File: config.mk
export PLATFORM = asap7
export DESIGN_NAME = neuron_step_scheduler
export DESIGN_NICKNAME = d
export VERILOG_FILES = /design/src/rtl/neuron_step_scheduler.sv
export SDC_FILE = /design/constraint.sdc
export NUM_CORES = 2
export LEC_CHECK = 0
export ABC_CLOCK_PERIOD_IN_PS = 2930
export BUFFER_PORTS_ARGS = -buffer_cell BUFx2_ASAP7_75t_R
export CAP_MARGIN = 25
export CORE_ASPECT_RATIO = 0.8
export CORE_MARGIN = 1
export CORE_UTILIZATION = 35
export CORNER = TC
export CTS_BUF_LIST = BUFx2_ASAP7_75t_R
export DETAILED_ROUTE_END_ITERATION = 8
export PLACE_DENSITY = 0.48
export SYNTH_ARGS = -nofsm -noshare
export SYNTH_HDL_FRONTEND = slang
export SYNTH_SLANG_ARGS = --single-unit
export TNS_END_PERCENT = 30
File: constraint.sdc
# times in ps, capacitances in fF
create_clock -name clk -period 2930 [get_ports clk]
set_input_delay 439.5 -clock clk [delete_from_list [all_inputs] [get_ports clk]]
set_output_delay 439.5 -clock clk [all_outputs]
set_load 1 [all_outputs]
File: src/rtl/neuron_step_scheduler.sv
// Time-multiplexes one combinational neuron-update datapath across N neurons.
// Each start pulse sweeps every index once, applies threshold/reset and streams spikes.
module neuron_step_scheduler #(
    parameter int N     = 16,
    parameter int IDX_W = 4,
    parameter int W     = 16,
    parameter logic signed [W-1:0] V_THRESH = 16'sd8192,
    parameter logic signed [W-1:0] V_RESET  = 16'sd0,
    parameter logic signed [W-1:0] W_JUMP   = 16'sd410
) (
    input  logic             clk,
    input  logic             rst,
    input  logic             start,
    output logic             busy,
    output logic             done,
    input  logic             i_wr_en,
    input  logic [IDX_W-1:0] i_wr_idx,
    input  logic [W-1:0]     i_wr_data,
    output logic             upd_en,
    output logic [W-1:0]     upd_v,
    output logic [W-1:0]     upd_w,
    output logic [W-1:0]     upd_i,
    input  logic [W-1:0]     upd_v_next,
    input  logic [W-1:0]     upd_w_next,
    output logic             spike_valid,
    input  logic             spike_ready,
    output logic [IDX_W-1:0] spike_idx,
    output logic [15:0]      spike_step,
    output logic [15:0]      step_count
);

    localparam logic [2:0] ST_IDLE = 3'd0;
    localparam logic [2:0] ST_CALC = 3'd1;
    localparam logic [2:0] ST_WB   = 3'd2;
    localparam logic [2:0] ST_EMIT = 3'd3;
    localparam logic [2:0] ST_DONE = 3'd4;

    localparam logic [IDX_W-1:0] LAST_IDX = IDX_W'(N - 1);

    logic [2:0]              state_q, state_d;
    logic [IDX_W-1:0]        idx_q, idx_d;
    logic signed [W-1:0]     nv_q, nv_d;
    logic signed [W-1:0]     nw_q, nw_d;
    logic [IDX_W-1:0]        spike_idx_q, spike_idx_d;
    logic [15:0]             spike_step_q, spike_step_d;
    logic [15:0]             step_count_q, step_count_d;
    logic                    busy_q, done_q, upd_en_q, spike_valid_q;

    logic signed [W-1:0]     v_mem_q [N];
    logic signed [W-1:0]     w_mem_q [N];
    logic signed [W-1:0]     i_mem_q [N];

    logic signed [W-1:0]     rd_v_s, rd_w_s, rd_i_s;
    logic                    wb_we_s;
    logic signed [W-1:0]     wb_v_s, wb_w_s;
    logic                    last_s;
    logic                    spike_s;

    // Two's-complement add clamped to the representable range on overflow.
    function automatic logic signed [W-1:0] sat_add(input logic signed [W-1:0] a,
                                                    input logic signed [W-1:0] b);
        logic [W:0] sum;
        sum = {a[W-1], a} + {b[W-1], b};
        if (sum[W] != sum[W-1]) begin
            if (sum[W]) begin
                return {1'b1, {(W-1){1'b0}}};
            end else begin
                return {1'b0, {(W-1){1'b1}}};
            end
        end else begin
            return sum[W-1:0];
        end
    endfunction

    assign last_s  = (idx_q == LAST_IDX);
    assign spike_s = (nv_q >= V_THRESH);

    // Read mux: state of the current index, presented to the datapath in CALC.
    always_comb begin
        rd_v_s = '0;
        rd_w_s = '0;
        rd_i_s = '0;
        for (int k = 0; k < N; k++) begin
            if (idx_q == IDX_W'(k)) begin
                rd_v_s = v_mem_q[k];
                rd_w_s = w_mem_q[k];
                rd_i_s = i_mem_q[k];
            end else begin
                rd_v_s = rd_v_s;
                rd_w_s = rd_w_s;
                rd_i_s = rd_i_s;
            end
        end
    end

    // Sweep sequencing, threshold decision and write-back value selection.
    always_comb begin
        state_d      = state_q;
        idx_d        = idx_q;
        nv_d         = nv_q;
        nw_d         = nw_q;
        spike_idx_d  = spike_idx_q;
        spike_step_d = spike_step_q;
        step_count_d = step_count_q;
        wb_we_s      = 1'b0;
        wb_v_s       = nv_q;
        wb_w_s       = nw_q;
        case (state_q)
            ST_IDLE: begin
                if (start) begin
                    state_d = ST_CALC;
                    idx_d   = '0;
                end else begin
                    state_d = ST_IDLE;
                end
            end
            ST_CALC: begin
                nv_d    = upd_v_next;
                nw_d    = upd_w_next;
                state_d = ST_WB;
            end
            ST_WB: begin
                wb_we_s = 1'b1;
                if (spike_s) begin
                    wb_v_s       = V_RESET;
                    wb_w_s       = sat_add(nw_q, W_JUMP);
                    spike_idx_d  = idx_q;
                    spike_step_d = step_count_q;
                    state_d      = ST_EMIT;
                end else if (last_s) begin
                    state_d = ST_DONE;
                end else begin
                    idx_d   = idx_q + IDX_W'(1);
                    state_d = ST_CALC;
                end
            end
            ST_EMIT: begin
                if (spike_ready && last_s) begin
                    state_d = ST_DONE;
                end else if (spike_ready) begin
                    idx_d   = idx_q + IDX_W'(1);
                    state_d = ST_CALC;
                end else begin
                    state_d = ST_EMIT;
                end
            end
            ST_DONE: begin
                step_count_d = step_count_q + 16'd1;
                state_d      = ST_IDLE;
            end
            default: begin
                state_d = ST_IDLE;
            end
        endcase
    end

    // Control registers; status outputs are registered from the next state.
    always_ff @(posedge clk or posedge rst) begin
        if (rst) begin
            state_q       <= ST_IDLE;
            idx_q         <= '0;
            nv_q          <= '0;
            nw_q          <= '0;
            spike_idx_q   <= '0;
            spike_step_q  <= 16'd0;
            step_count_q  <= 16'd0;
            busy_q        <= 1'b0;
            done_q        <= 1'b0;
            upd_en_q      <= 1'b0;
            spike_valid_q <= 1'b0;
        end else begin
            state_q       <= state_d;
            idx_q         <= idx_d;
            nv_q          <= nv_d;
            nw_q          <= nw_d;
            spike_idx_q   <= spike_idx_d;
            spike_step_q  <= spike_step_d;
            step_count_q  <= step_count_d;
            busy_q        <= (state_d != ST_IDLE);
            done_q        <= (state_d == ST_DONE);
            upd_en_q      <= (state_d == ST_CALC);
            spike_valid_q <= (state_d == ST_EMIT);
        end
    end

    // State banks; an input-current write in CALC lands after the read, so the old value is used.
    always_ff @(posedge clk or posedge rst) begin
        if (rst) begin
            for (int k = 0; k < N; k++) begin
                v_mem_q[k] <= '0;
                w_mem_q[k] <= '0;
                i_mem_q[k] <= '0;
            end
        end else begin
            for (int k = 0; k < N; k++) begin
                if (wb_we_s && (idx_q == IDX_W'(k))) begin
                    v_mem_q[k] <= wb_v_s;
                    w_mem_q[k] <= wb_w_s;
                end
                if (i_wr_en && (i_wr_idx == IDX_W'(k))) begin
                    i_mem_q[k] <= i_wr_data;
                end
            end
        end
    end

    assign busy        = busy_q;
    assign done        = done_q;
    assign upd_en      = upd_en_q;
    assign upd_v       = rd_v_s;
    assign upd_w       = rd_w_s;
    assign upd_i       = rd_i_s;
    assign spike_valid = spike_valid_q;
    assign spike_idx   = spike_idx_q;
    assign spike_step  = spike_step_q;
    assign step_count  = step_count_q;

endmodule

Word level (Yosys, flattened, before mapping)
Cells that the tools add are included.

word-level totals
  output and inout port bits = 88
  input bits = 57
  bits in latches = 0
  flip-flop bits (word level) = 847
  memories kept = 0
  ROM bits = 0
  memory bits (writable) = 0

cells by class
  add/subtract/negate cells = 3
  div/mod/pow operators = 0
  multiply operators = 0
  reduce and logical (&&, ||, !) cells = 40
  equal/unequal tests = 43
  magnitude comparators = 1
  bitwise operators = 0
  multiplexer cells = 67
  shifts and indexed selects = 0

operators by type and width
  kind                                                                                   count
  16-bit 2-to-1 mux                                                                      54
  4-bit equality test, second input constant                                             16
  1-bit logical AND                                                                      33
  4-bit by 3-bit equality test with 1-bit output, second input constant                  8
  4-bit 2-to-1 mux                                                                       5
  16-bit by 10-bit adder with 17-bit output, second input constant                       1
  16-bit by 1-bit adder with 16-bit output, second input constant                        1
  4-bit by 2-bit equality test with 1-bit output, second input constant                  4
  16-bit by 15-bit greater-or-equal comparator with 1-bit output, second input constant  1
  3-bit case mux with 4 select lines                                                     1
  4-bit case mux with 3 select lines                                                     1
  2-bit inequality test, second input constant                                           5
  3-bit by 2-bit equality test with 1-bit output, second input constant                  3
  3-bit 2-to-1 mux                                                                       3
  4-bit by 1-bit equality test with 1-bit output, second input constant                  2
  4-bit zero test                                                                        2
  3-bit by 1-bit equality test with 1-bit output, second input constant                  2
  3-bit equality test, second input constant                                             2
  6-bit AND reduction                                                                    1
  3-bit nonzero test                                                                     2
  4-bit by 1-bit adder with 4-bit output, second input constant                          1
  3-bit zero test                                                                        1
  1-bit 2-to-1 mux                                                                       2
  2-bit 2-to-1 mux                                                                       1
  other kinds (2)                                                                        2

Depth between registers and ports, before layout
  depth in word-level cells = 17
  gate-level depth with buffers = 10

Worst setup path before layout
OpenSTA, ideal clock, no wires.

  path kind = flip-flop to output port
  start point = register idx_q[1]
  end point = output port upd_i[14]
  stages on the path, launching flop included = 10
  arrival time = 311.8 ps
  slack = 2178.7 ps
  cell sequence = DFFASRHQNx1 -> BUFx3 -> INVx1 -> BUFx3 -> OR4x1 -> BUFx2 -> BUFx2 -> OA211x2 -> AO221x1 -> NAND2x1

between the ends
  word-level cells in the longest chain between the ends = 17

RTL lines
  element                          line  source
  start: declaration               41    logic [IDX_W-1:0] idx_q, idx_d;
  start signal: assignment         173   idx_q <= idx_d;
  4-bit zero test                  84    if (idx_q == IDX_W'(k)) begin
  16-bit 2-to-1 mux (15 in a row)  84
  16-bit 2-to-1 mux (*)            84
  end: declaration                 22    output logic [W-1:0] upd_i,

Every way passes the cells marked *; elsewhere a longest branch is shown, timed or not.

Final worst setup path
  start point = register idx_q[1]
  end point = output port upd_i[2]

Same word-level chain as after synthesis.

==> results.env <==
DIE_WIDTH_UM=48.3
FINALWIRELENGTH_MM=18.1
SEQ_AREA_FRAC_SYNTH_PCT=53.5
CELL_BY_CELL_LISTING_OF_THE_CRITICAL_PATH='NAND2x1 -> OR3x1 -> BUFx3 -> OA22x2 -> OA211x2 -> AND4x1 -> OAI21x1 -> BUFx2'
POST_ROUTE_CELLS_DRIVE_ABOVE_1_SHARE_PCT=35.3
MIN_PERIOD_PS=1239
HOLDBUFCOUNTCTS=0
ROUTED_WIRE_LENGTH_PER_INSTANCE_UM=3.59
HTREE_NUM_LEVELS=4
POSTSYNTHCELLCOUNT=3691
XOR_XNOR_PORTION_OF_THE_SYNTHESIZED_CELL_AREA_PCT=0.511
CRITPATHBUFINV=2
WIRELENGTH_M2_MM=8.25
CRIT_FANOUT=25
POST_CTS.RESIZED_INSTANCES=0
FLOORPLAN.DIE_AREA_MM2=0.00188
TOP_CELL_TYPE_S_SHARE_OF_SYNTHESIZED_AREA_PCT=53.5
DP_HPWL_MM=10.7
WIRE_LENGTH_ON_M4_MM=1.96
CTS_SETUP_BUFFERS=0
CP_TOP_FAMILY='simple AND/OR/NAND/NOR gates'
ANT_NETS=0
YOSYSUNIQUECELLTYPES=38
GRT_USAGE_PCT=11.2
MAX_CAP_VIOLATIONS=0
CLK_TRANSITION_REPORTED_PATHS_PS=27
POWER_FRAC_SEQ_PCT=40.6
LEAKAGE_nW=453
CTS_MADE_BUFFERS=155
PATH_CLASS='register to output port'
CRIT_SLOWEST_CELL='NAND2x1'
UTILIZATION_PCT=38.8
SETUP_WS_PS=1691
ROUTE.DETAILED.DRC=0
VIAS=42700
NUM-NETS-FINAL=4639
CLK_LATENCY_PS=151
DETAILEDROUTE.FIRSTPASSITERATIONCOUNT=4
POSTSYNTHREGISTERBITS=846
NUM_IO_PINS=145
SYNTH-MAIN-FF-CELL='DFFASRHQNx1'
M3_LENGTH_MM=7.56
AREA_DELTA_SYNTH_FINAL_PCT=9.89
GRT_PASS1_VIAS=35000
COUNT_OF_ENDPOINTS_FAILING_HOLD_IN_THE_FINAL_TIMING_REPORT=0
FMAX_MHz=807
GRT_SETUP_UNREPAIRED='false'
POST_SYNTH_FA_HA_MAJ_AREA_FRACTION_PCT=0
GLOBALROUTE.TOTALOVERFLOW=0
CLOCKROOTBUFFER='BUFx2'
END_KIND='output port'
CLOCK_GROUP_SHARE_OF_TOTAL_POWER_PCT=19.4
P_SW_mW=0.425
FINAL_POWER_mW=1.09
POWER.SWITCHING_FRACTION_PCT=38.8
PRECTSSETUPSLACK_PS=1861
SYNTH_WARNINGS=1
SYNTH_LARGEST_AREA_CELL='DFFASRHQNx1'
TRITONCTS_NUM_SINKS=846
ROUTED_VIA_DENSITY=8.49
POWER_FRAC_COMB_PCT=40.0
CORE_AREA_MM2=0.00170
MIN_PERIOD_OVER_PERIOD_PCT=42.3
GLOBAL_ROUTE_WIRE_LENGTH_BEFORE_REPAIR_MM=25.1
FINALSETUPVIOLCOUNT=0
VIOLATIONS='slew limit'
SYNTH.AREA.TOP_CELLS='DFFASRHQNx1 (53%), OA21x2 (12%), NAND2x1 (11%), OA22x2 (5.1%), BUFx2 (3.6%)'
CRITPATHLAUNCHTYPE='register'
CP_DATA_REQUIRED_TIME_PS=2491
MAPPEDNETLISTAREA_UM2=600
FILLCELLCOUNT=8296
YOSYS.AREA_SHARE.SIMPLE_PCT=16.2
SYNTH-COMPOUND-AREA-SHARE_PCT=25.3
INITIAL_CELL_DENSITY_OF_THE_CORE_PCT=35.3
CLOCK_TREE_FROM_TRITONCTS='done'
WORST_CLOCK_SKEW_PS=14.9
POWER_DENSITY_mW_PER_MM2=1660
MAX_STAGE_DELAY_PS=139
SYNTH_AREA_PER_CELL_UM2=0.162
OUTCOME='finished with violations'
TIMING_WORST_SLEW_PIN_VALUE_PS=348
FP.DIEH_UM=39.0
N_ANTENNA_CELL=0
ROUTABILITY_CONGESTION_ESTIMATE=0.571
HOLD_CLASS='register to register'
CRITICAL_PATH_ARRIVAL_PS=800
POWER_REPORT.INTERNAL_TOTAL_mW=0.670
FP-ROW-COUNT=136
DRT_ITER0_DRC=943
PLACE.PORT_BUFFERS=144
POWER.IR.VDD_WORST_mV=0.656
NUMBER_OF_MAX_SLEW_VIOLATIONS_IN_THE_FINAL_REPORT=44
CLK_PATH_BUF_DEPTH=3
WORST_SLEW_MARGIN_REL_PCT=-8.89
MAIN_COMBINATIONAL_CELL_FAMILY_BY_AREA_AFTER_SYNTHESIS='compound AO/OA/AOI/OAI gates'
YS_ASYNC_SR_FRACTION_PCT=100
GRT_START_MAX_NET_PINS=146
TNS_PS=0
==> worst reg2reg max path: cells and delay by family (launching register included) <==
family          cells  stage delay, ps
compound gates      1              23
flops               1             133
buf+inv             4             309
simple gates        4             356
==> kinds of logic after synthesis <==
family,count (synthesis)
compound gates,1339
simple gates,1092
flops,846
buf+inv,394
xor+xnor,19
other cells,1
==> synth_stat cells (4+ instances only) <==
master / instances
OAI21x1: 39
OA211x2: 109
BUFx2: 297
INVx1: 68
OR2x2: 78
AO32x1: 4
OAI22x1: 17
OR3x1: 53
BUFx3: 26
AOI21x1: 9
AO221x1: 22
AND4x1: 46
OA33x2: 9
OA21x2: 710
AO21x1: 141
OR5x1: 8
NOR2x1: 121
AND2x2: 22
DFFASRHQNx1: 846
OA222x2: 13
OR4x1: 13
NAND2x1: 728
AOI22x1: 52
AND3x1: 18
XNOR2x2: 16
OA22x2: 209
==> area by class of cell <==
| class | count | area (um2) | share of cell area (%) |
|---|---|---|---|
| Tap cell | 341 | 9.94 | 1.51 |
| Clock inverter | 29 | 1.76 | 0.268 |
| Timing Repair Buffer | 214 | 17.6 | 2.67 |
| Clock buffer | 236 | 17.2 | 2.61 |
| Inverter | 69 | 3.08 | 0.467 |
| Sequential cell | 846 | 321 | 48.7 |
| Multi-Input combinational cell | 2450 | 252 | 38.2 |
| Tie cell | 846 | 37.0 | 5.62 |
==> registers in the layout, summed over array words and instances, names as in the netlist <==
register     flops
step_count      16
busy             1
state_q          2
i_mem_q        256
done             1
spike_valid      1
spike_idx        4
w_mem_q        256
nw_q            16
upd_en           1
nv_q            16
idx_q            4
spike_step      16
v_mem_q        256
==> worst paths after layout <==
| kind | slack [ps] | end | cells past startpoint | from |
|---|---|---|---|---|
| max in group asynchronous | 2166 | v_mem_q[7] | 5 | rst |
| max | 1691 | upd_i[2] | 8 | idx_q[1] |
| max reg2reg | 2083 | w_mem_q[24] | 9 | idx_q[1] |
| min reg2reg | 55 | w_mem_q[52] | 1 | w_mem_q[52] |
| min in group asynchronous | 324 | spike_step[11] | 2 | rst |
| min | 55 | w_mem_q[52] | 1 | w_mem_q[52] |
==> routing by layer <==
metal  up-vias  part of all wire (%)  global-route usage [%]
M4         314                    11                    4.17
M5           0                   1.7                    1.61
M1       13800                     -                       -
M3        2639                    42                    18.9
M7           -                     0                       0
M6           0                     0                       0
M2       26000                    46                    31.3
==> cell usage in the layout, fill, tap and decap left out, types with 67 or more instances in the layout <==
cell | netlist | layout
BUFx2 | 297 | 380
NAND2x1 | 728 | 728
TIEHIx1 | 1 | 846
OA211x2 | 109 | 109
DFFASRHQNx1 | 846 | 846
AO21x1 | 141 | 141
OA21x2 | 710 | 710
NOR2x1 | 121 | 121
INVx1 | 68 | 67
OR2x2 | 78 | 78
OA22x2 | 209 | 209
==> power by group through the flow <==
stage / Clock, mW / Combinational (mW) / Sequential (mW)
3_5_place_dp: 0 / 0.438 / 0.451
6_report: 0.213 / 0.438 / 0.444
4_1_cts: 0.217 / 0.439 / 0.443
5_1_grt: 0.231 / 0.461 / 0.448
3_3_place_gp: 0 / 0.435 / 0.453
2_1_floorplan: 0 / 0.354 / 0.447
==> metrics by stage <==
stage | instances | cell area, um2 | hold slack, ps
floorplan | 4536 | 636 | 54.3
global placement | 4765 | 640 | 55.9
finish | 5031 | 659 | 55.0
global route | 5031 | 659 | 56.8
CTS | 5031 | 659 | 55.4
detailed placement | 4766 | 640 | 56.5
(Power assumes the default switching activity.)
